===== src/rtl/hdlc_tx_framer.sv =====
// rtl/hdlc_tx_framer.sv - HDLC transmit framer: flags, zero stuffing, abort and idle generation
module hdlc_tx_framer #(
  parameter int STUFF_LIMIT = 5,
  parameter int ABORT_ONES  = 7
) (
  input  logic       Clk,
  input  logic       Rst,
  input  logic       TxEN,
  input  logic [7:0] Tx_Data,
  input  logic       Tx_Valid,
  input  logic       Tx_Last,
  output logic       Tx_Ready,
  input  logic       Tx_AbortReq,
  output logic       Tx,
  output logic       Tx_FrameActive,
  output logic       Tx_Done,
  output logic       Tx_AbortedFrame,
  output logic       Tx_Underrun
);

  localparam int CW = $clog2(ABORT_ONES + 9);
  localparam int OW = $clog2(STUFF_LIMIT + 1);
  localparam logic [7:0]    FLAG      = 8'h7E;
  localparam logic [CW-1:0] LAST_BIT  = CW'(7);
  localparam logic [CW-1:0] ABORT_END = CW'(ABORT_ONES);
  localparam logic [OW-1:0] ONES_MAX  = OW'(STUFF_LIMIT);

  // state names describe the bit currently on Tx
  typedef enum logic [2:0] {
    S_IDLE, S_FLAG_OPEN, S_DATA, S_STUFF, S_FLAG_CLOSE, S_ABORT
  } state_t;

  state_t        state, state_nx;
  logic [CW-1:0] cnt, cnt_nx;
  logic [OW-1:0] ones;
  logic [7:0]    shift, hold;
  logic          hold_full, hold_last, cur_last, last_seen;
  logic          accept, abort_evt, load, adv, under, tx_nx;

  assign Tx_Ready  = Rst && TxEN && !hold_full && !last_seen &&
                     (state == S_IDLE || state == S_FLAG_OPEN || state == S_DATA);
  assign accept    = Tx_Valid && Tx_Ready;
  assign abort_evt = (Tx_AbortReq || !TxEN) && state != S_IDLE && state != S_ABORT;

  // state register
  always_ff @(posedge Clk or negedge Rst) begin
    if (!Rst) begin
      state <= S_IDLE;
      cnt   <= '0;
    end else begin
      state <= state_nx;
      cnt   <= cnt_nx;
    end
  end

  // next-state: a stuff check comes before any byte-end decision, abort overrides everything
  always_comb begin
    state_nx = state;
    cnt_nx   = cnt;
    load     = 1'b0;
    adv      = 1'b0;
    under    = 1'b0;
    case (state)
      S_IDLE: begin
        if (accept) begin
          state_nx = S_FLAG_OPEN;
          cnt_nx   = '0;
        end
      end
      S_FLAG_OPEN: begin
        if (cnt == LAST_BIT) begin
          state_nx = S_DATA;
          cnt_nx   = '0;
          load     = 1'b1;
        end else begin
          cnt_nx = cnt + 1'b1;
        end
      end
      S_DATA, S_STUFF: begin
        if (state == S_DATA && ones == ONES_MAX) begin
          state_nx = S_STUFF;
        end else if (cnt != LAST_BIT) begin
          state_nx = S_DATA;
          cnt_nx   = cnt + 1'b1;
          adv      = 1'b1;
        end else if (cur_last) begin
          state_nx = S_FLAG_CLOSE;
          cnt_nx   = '0;
        end else if (hold_full) begin
          state_nx = S_DATA;
          cnt_nx   = '0;
          load     = 1'b1;
        end else begin
          state_nx = S_ABORT;
          cnt_nx   = '0;
          under    = 1'b1;
        end
      end
      S_FLAG_CLOSE: begin
        if (cnt == LAST_BIT) state_nx = S_IDLE;
        else                 cnt_nx   = cnt + 1'b1;
      end
      S_ABORT: begin
        if (cnt == ABORT_END) state_nx = S_IDLE;
        else                  cnt_nx   = cnt + 1'b1;
      end
      default: state_nx = S_IDLE;
    endcase
    if (abort_evt) begin
      state_nx = S_ABORT;
      cnt_nx   = '0;
      load     = 1'b0;
      adv      = 1'b0;
    end
  end

  // output: the bit that goes onto Tx at the next edge
  always_comb begin
    tx_nx = 1'b1;
    case (state_nx)
      S_FLAG_OPEN, S_FLAG_CLOSE: tx_nx = FLAG[cnt_nx[2:0]];
      S_DATA:                    tx_nx = load ? hold[0] : shift[1];
      S_STUFF:                   tx_nx = 1'b0;
      S_ABORT:                   tx_nx = (cnt_nx != '0);
      default:                   tx_nx = 1'b1;
    endcase
  end

  // registered line and status pulses
  always_ff @(posedge Clk or negedge Rst) begin
    if (!Rst) begin
      Tx              <= 1'b1;
      Tx_FrameActive  <= 1'b0;
      Tx_Done         <= 1'b0;
      Tx_AbortedFrame <= 1'b0;
      Tx_Underrun     <= 1'b0;
    end else begin
      Tx              <= tx_nx;
      Tx_FrameActive  <= (state_nx != S_IDLE);
      Tx_Done         <= (state == S_FLAG_CLOSE) && (state_nx == S_IDLE);
      Tx_AbortedFrame <= (state == S_ABORT) && (state_nx == S_IDLE);
      Tx_Underrun     <= under;
    end
  end

  // datapath: hold register, shift register and consecutive-ones counter
  always_ff @(posedge Clk or negedge Rst) begin
    if (!Rst) begin
      shift     <= '0;
      hold      <= '0;
      hold_full <= 1'b0;
      hold_last <= 1'b0;
      cur_last  <= 1'b0;
      last_seen <= 1'b0;
      ones      <= '0;
    end else begin
      if (load) begin
        shift    <= hold;
        cur_last <= hold_last;
      end else if (adv) begin
        shift <= {1'b0, shift[7:1]};
      end
      if (state_nx == S_DATA) ones <= tx_nx ? ones + 1'b1 : '0;
      else                    ones <= '0;
      if (abort_evt || state_nx == S_IDLE) begin
        hold_full <= 1'b0;
        hold_last <= 1'b0;
        last_seen <= 1'b0;
      end else if (accept) begin
        hold      <= Tx_Data;
        hold_full <= 1'b1;
        hold_last <= Tx_Last;
        if (Tx_Last) last_seen <= 1'b1;
      end else if (load) begin
        hold_full <= 1'b0;
      end
    end
  end

endmodule


===== config.mk =====
export PLATFORM = asap7
export DESIGN_NAME = hdlc_tx_framer
export DESIGN_NICKNAME = d
export VERILOG_FILES = /design/src/rtl/hdlc_tx_framer.sv
export SDC_FILE = /design/constraint.sdc
export NUM_CORES = 1
export LEC_CHECK = 0
export ABC_AREA = 1
export BUFFER_PORTS_ARGS = -buffer_cell BUFx4_ASAP7_75t_R
export CAP_MARGIN = 40
export CORE_MARGIN = 1
export CORE_UTILIZATION = 60
export CORNER = TC
export CTS_CLUSTER_DIAMETER = 20
export DETAILED_ROUTE_END_ITERATION = 8
export PLACE_DENSITY = 0.82
export SETUP_SLACK_MARGIN = 40.0
export SYNTH_ARGS = -nofsm -noshare
export SYNTH_HDL_FRONTEND = slang
export SYNTH_SLANG_ARGS = --single-unit

===== constraint.sdc =====
# times in ps, capacitances in fF
create_clock -name Clk -period 420 [get_ports Clk]
set_clock_uncertainty 5 [all_clocks]
set_input_delay 84 -clock Clk [delete_from_list [all_inputs] [get_ports Clk]]
set_output_delay 84 -clock Clk [all_outputs]
set_load 1 [all_outputs]

==> results.yml, run 1 <==
status:
  outcome: "completed"
placement:
  portBuffers: 19
  place_inst: 338
  dpl-instance-area_um2: 37.6
  routabilityCongestion: 0.514
  place.detailed.hpwl_um: 406
sta:
  tightest_slew_ps: 107
  drv_slew: 0
  finalCritPeriodShare_pct: 87.2
  fmax_mhz: 2730
  maxSlewHeadroom_pct: 66.5
  rsz0062_at_grt: "no"
  hold_viol: 0
  tns_ps: 0
  setup_viol: 0
  fin_crit_ps: 366
final_layout:
  stdcell_area_um2: 39.2
  layout-drive-gt1-share_pct: 29.9
  area_growth_pct: 18.8
  layout_common_cells: "36 x INVx1, 34 x DFFASRHQNx1, 34 x TIEHIx1, 27 x AOI21x1, 24 x NOR2x1"
  final_cells: 355
  final_common_cell: "INVx1"
  diodes: 0
  nets: 315
setup_path:
  required_ps: 449
  critPathLaunch: "state[0]$_DFF_PN0_"
  ff2ff_setup_slack_ps: 54
  crit_top_cell: "NOR2x2"
  reg2regPathDepth: 9
  arrival_ps: 395
  crit_type: "register to register"
  crit_path_end_kind: "register"
  cp-start-kind: "register"
  crit_path_cell_trace: "AND2x2, AO21x2, NOR2x2, INVx6, OAI21x1, NAND3x2, NAND2x1, NOR3x1, NOR2x2"
  r2r_end: "hold[2]$_DFFE_PN0P_"
  critPathSlowestCell: "DFFASRHQNx1"
  worstReg2RegStart: "state[0]$_DFF_PN0_"
  slowest_delay_ps: 89
  worstPathMaxFanout: 9
yosys:
  synth_area_um2: 33.0
  synth-seq-area-share_pct: 39.1
  yosysWarnings: 1
  syn_inst: 232
  avgSynthCellArea_um2: 0.142
  ys_ff_latch: 34
  synth_cell_type_count: 29
clock_network:
  holdBufCountCts: 0
  cts_tree: "done"
  cts_buffer_depth: 2
  htreeDepth: 2
  root_buffer: "BUFx2"
  cts.repair.resized: 0
  clk_pin_slew_ps: 30
  postCtsSetupBuffers: 0
  clk_latency_ps: 52
  cts.sinks: 34
  cts_made_buffers: 5
detailed_routing:
  wl_um: 518
  drc: 0
  ant_nets: 0
  first_pass_iters: 3
  num_vias: 2108
  wire_per_inst_um: 1.46
  viasPerCell: 5.94
  drt-initial-drc-count: 37
grt:
  grt_usage_pct: 7.70
  overflow: 0
  grt_pass1_wl_um: 868
  grt_pass1_vias: 1997
  grt_max_degree: 35
power:
  p_per_area_nw_per_um2: 11400
  p_leak_nw: 29.2
  ir_worst_vdd_uv: 2630
die:
  initial_core_util_pct: 61.6
  core_area_um2: 53.5
  num_io_pins: 20
  num_rows: 27
  die_y_um: 9.41
  die_x_um: 9.41
  fp.dieArea_um2: 88.6
job:
  drv_cap: 0
worst_hold_path:
  hold_path.class: "input port to asynchronous set/reset pin"
## how the worst max path moves through the flow
| stage | endpoint | slack [ps] | depth (start not counted) |
|---|---|---|---|
| CTS | hold[0]$_DFFE_PN0P_ | 41 | 11 |
| finish | hold[2]$_DFFE_PN0P_ | 54 | 9 |
| global placement | hold[0]$_DFFE_PN0P_ | 50 | 10 |
| floorplan | hold[0]$_DFFE_PN0P_ | 72 | 10 |
| global route | hold[1]$_DFFE_PN0P_ | 42 | 9 |
| detailed placement | hold[6]$_DFFE_PN0P_ | 46 | 11 |
## stage by stage
step	worst slack [ps]	utilization (%)	hold slack (ps)	total power, W
2_1_floorplan	72.4	-	52.3	0.000353
3_3_place_gp	49.6	70.3	64.8	0.000377
3_5_place_dp	45.8	70.3	64.1	0.000380
4_1_cts	40.7	71.5	57.0	0.000431
5_1_grt	41.8	73.2	54.1	0.000463
6_report	53.7	73.2	56.9	0.000446
## where the power goes
group          leakage [nW]  total (W)  switching [W]  internal, W
clock network         0.657  0.0000528      0.0000317    0.0000211
registers              5.81   0.000141      0.0000227     0.000118
logic                  22.8   0.000252       0.000156    0.0000965
total                  29.2   0.000446       0.000210     0.000236
## cell usage after synthesis
library cell	count	area (um^2)
AND2x2	19	1.66
AND3x1	4	0.350
AO21x1	11	0.962
AO21x2	1	0.102
AO32x1	1	0.117
AOI211x1	1	0.175
AOI21x1	27	3.15
BUFx16f	1	0.321
BUFx6f	1	0.146
DFFASRHQNx1	34	12.9
INVx1	36	1.57
INVx2	1	0.0583
INVx4	2	0.175
INVx6	1	0.117
INVx8	1	0.146
NAND2x1	13	1.14
NAND2x2	2	0.292
NAND3x1	4	0.642
NAND3x2	3	0.875
NOR2x1	24	2.10
NOR2x2	12	1.75
NOR3x1	10	1.60
OA21x2	7	0.714
OAI21x1	10	1.17
OAI22x1	1	0.146
OR2x2	1	0.0875
TIEHIx1	1	0.0437
XNOR2x2	1	0.160
XOR2x2	2	0.321
## worst max-delay path: cells and delay by family (launching register included)
kind | cells | cell delay (ps)
AO/OA/AOI/OAI | 2 | 50
buffers and inverters | 1 | 21
flip-flops | 1 | 89
AND/OR/NAND/NOR | 6 | 179
## layer usage
metal  vias to the layer above  global-route usage, %  wire [um]
M3                         101                   15.3        265
M1                         836                      -          -
M7                           -                      0          0
M2                        1156                   17.5        193
M4                          15                   2.70         46
M6                           0                      0          0
M5                           0                   2.04         12
## sequential cells by signal (all words and copies together) (netlist names), 3 cells and up
| signal | count |
|---|---|
| state | 3 |
| ones | 3 |
| shift | 7 |
| cnt | 4 |
| hold | 8 |
## layout make-up
type | count | area (um^2)
tap | 54 | 1.57
fill | 286 | 14.3
multi-input combinational | 155 | 17.6
clock buffer | 6 | 0.539
sequential | 34 | 12.9
timing repair buffer | 30 | 2.96
clock inverter | 1 | 0.0729
inverter | 41 | 2.07
tie | 34 | 1.49
## cells by family (layout without fill, tap and decap cells)
group	after synthesis	count (layout)	synth area share, %
compound gates	59	59	19.8
xor+xnor	3	3	1.46
buf+inv	43	78	7.69
flops	34	34	39.1
other cells	1	34	0.133
simple gates	92	93	31.8
No activity file was read; power rests on OpenSTA's default activity.
==> run 2: changes to the inputs <==
--- a/config.mk
+++ b/config.mk
@@ -9,11 +9,10 @@
 export BUFFER_PORTS_ARGS = -buffer_cell BUFx4_ASAP7_75t_R
 export CAP_MARGIN = 40
 export CORE_MARGIN = 1
-export CORE_UTILIZATION = 60
+export CORE_UTILIZATION = 35
 export CORNER = TC
 export CTS_CLUSTER_DIAMETER = 20
 export DETAILED_ROUTE_END_ITERATION = 8
-export PLACE_DENSITY = 0.82
 export SETUP_SLACK_MARGIN = 40.0
 export SYNTH_ARGS = -nofsm -noshare
 export SYNTH_HDL_FRONTEND = slang
==> constraint.sdc (replaced) <==
# times in ps, capacitances in fF
create_clock -name Clk -period 420 [get_ports Clk]
set_clock_uncertainty 5 [all_clocks]
set_input_delay 21 -clock Clk [delete_from_list [all_inputs] [get_ports Clk]]
set_output_delay 21 -clock Clk [all_outputs]
set_load 1 [all_outputs]
==> run 2 against run 1 <==
Effect of this change:
- utilization shrank 29 points
- register-to-register slack is essentially flat
- clock power grew 22%
- critical path type unchanged
- largest power group unchanged
- hold slack lost 48 ps
==> results.yml, run 2 (same netlist as run 1, synthesis figures left out) <==
sta:
  fin_crit_ps: 366
  fmax_mhz: 2730
  tns_ps: 0
  maxSlewHeadroom_pct: 67.1
  rsz0062_at_grt: "no"
  finalCritPeriodShare_pct: 87.2
  drv_slew: 0
  tightest_slew_ps: 105
  setup_viol: 0
  hold_viol: 0
  timing.hold.ws_ps: 9.23
grt:
  grt_pass1_vias: 2019
  grt_pass1_wl_um: 929
  grt_max_degree: 35
  grt_usage_pct: 5.23
  overflow: 0
clock_network:
  cts_made_buffers: 5
  htreeDepth: 2
  cts.repair.resized: 0
  cts_tree: "done"
  clk_latency_ps: 52
  cts.sinks: 34
  root_buffer: "BUFx2"
  clk_pin_slew_ps: 32
  cts_buffer_depth: 2
detailed_routing:
  m2_length_um: 223
  viasPerCell: 5.42
  drt-initial-drc-count: 32
  wl_m3_um: 286
  wl_um: 546
  drc: 0
  ant_nets: 0
  wl_m4_um: 25
  wire_per_inst_um: 1.42
  first_pass_iters: 4
  num_vias: 2083
  highest_layer: "M5"
power:
  p_clk_share_pct: 14.0
  power.share.sequential_pct: 29.9
  ir_worst_vdd_uv: 2930
  p_sw_w: 0.000210
  p_int_w: 0.000252
  combPwrFrac_pct: 56.2
  p_per_area_nw_per_um2: 11300
  switching_share_pct: 45.4
  p_leak_nw: 30.7
final_layout:
  layout-drive-gt1-share_pct: 33.1
  top_register: "hold"
  multi_input_area_um2: 17.5
  largest_register_ffs: 8
  layout_common_cells: "36 x INVx1, 34 x DFFASRHQNx1, 34 x TIEHIx1, 27 x AOI21x1, 24 x NOR2x1"
  largestRegisters: "hold (8), shift (7), cnt (4)"
  nets: 327
  fillers: 477
  diodes: 0
  area_growth_pct: 23.7
  seq_area_um2: 12.9
  final_common_cell: "INVx1"
setup_path:
  arrival_ps: 396
  slowest_delay_ps: 87
  ff2ff_setup_slack_ps: 54
  endpoint: "hold[5]$_DFFE_PN0P_"
  critPathSlowestCell: "DFFASRHQNx1"
  crit_path_end_kind: "register"
  reg2regPathDepth: 11
  worstReg2RegStart: "state[2]$_DFF_PN0_"
  critPathLaunch: "state[2]$_DFF_PN0_"
  crit_path_cell_trace: "INVx4, NAND2x2, NOR2x2, NOR2x2, INVx6, OAI21x1, NAND3x2, NAND2x2, INVx8, AOI21x1, NOR2x2"
  required_ps: 450
  cp-start-kind: "register"
  crit_type: "register to register"
  r2r_end: "hold[5]$_DFFE_PN0P_"
  worstPathMaxFanout: 10
  crit_top_cell: "NOR2x2"
die:
  num_rows: 35
  num_io_pins: 20
  initial_core_util_pct: 36.1
  core_area_um2: 91.3
  die_x_um: 11.7
  die_y_um: 11.7
  fp.dieArea_um2: 137
job:
  drv_cap: 0
placement:
  place.detailed.hpwl_um: 426
  portBuffers: 19
  routabilityCongestion: 0.527
worst_hold_path:
  hold_path.class: "input port to asynchronous set/reset pin"
status:
  outcome: "completed"
## run 2: changes by cell type in the layout (fill, tap and decap cells not counted), sizes merged
cell	before	now
BUF	36	51
NAND2	16	15
INV	42	41
## run 2: power by group through the flow
stage | Combinational, W | Sequential [W] | Clock [W]
final | 0.000259 | 0.000138 | 0.0000646
after floorplan | 0.000213 | 0.000140 | 0
after CTS | 0.000237 | 0.000144 | 0.0000658
after global routing | 0.000273 | 0.000140 | 0.0000682
after global placement | 0.000233 | 0.000146 | 0
after detailed placement | 0.000234 | 0.000147 | 0
## run 2: layer usage
metal / global-route usage, % / up-vias
M5: 1.10 / 0
M6: 0 / 0
M2: 11.3 / 1166
M4: 1.65 / 12
M7: 0 / -
M3: 11.2 / 45
M1: - / 860
## run 2: repair_timing
action,in CTS,in global routing
endpoints found under the setup margin,8,10
endpoints found under the hold margin,36,0
hold buffers,9,0
setup buffers,1,11
pin swaps,0,1
## run 2: metrics by stage
step | total power [W] | std cells | instance area (um^2) | setup WS, ps | utilization (%)
6_report | 0.000462 | 384 | 40.8 | 53.6 | 44.6
3_3_place_gp | 0.000379 | 355 | 38.2 | 43.6 | 41.8
4_1_cts | 0.000446 | 373 | 39.8 | 46.1 | 43.6
5_1_grt | 0.000482 | 384 | 40.8 | 38.7 | 44.6
3_5_place_dp | 0.000381 | 355 | 38.2 | 42.8 | 41.8
2_1_floorplan | 0.000353 | 265 | 34.4 | 72.4 | -
## run 2: worst max-delay path, delay by kind of cell (launching register included)
family | cells | cell delay (ps)
DFF | 1 | 87
AOI/OAI and AO/OA | 2 | 40
buffers and inverters | 3 | 67
and+or+nand+nor | 6 | 141
## run 2: worst min path at each step
| stage | to | slack (ps) | cells past startpoint |
|---|---|---|---|
| 2_1_floorplan | Tx$_DFF_PN1_ | -11 | 0 |
| 3_3_place_gp | hold[6]$_DFFE_PN0P_ | 56 | 3 |
| 3_5_place_dp | hold[6]$_DFFE_PN0P_ | 56 | 3 |
| 4_1_cts | hold_last$_DFFE_PN0P_ | 7 | 3 |
| 5_1_grt | hold_last$_DFFE_PN0P_ | 6 | 3 |
| 6_report | Tx_Done$_DFF_PN0_ | 9 | 3 |
## run 2: final cells by class
type                    instances  area share (%)
multi-input cells             154            42.9
flip-flops and latches         34            31.6
repair buffers                 43            9.72
inverters                      41            5.08
well taps                      70            5.01
tie cells                      34            3.65
clock buffers                   8            2.00
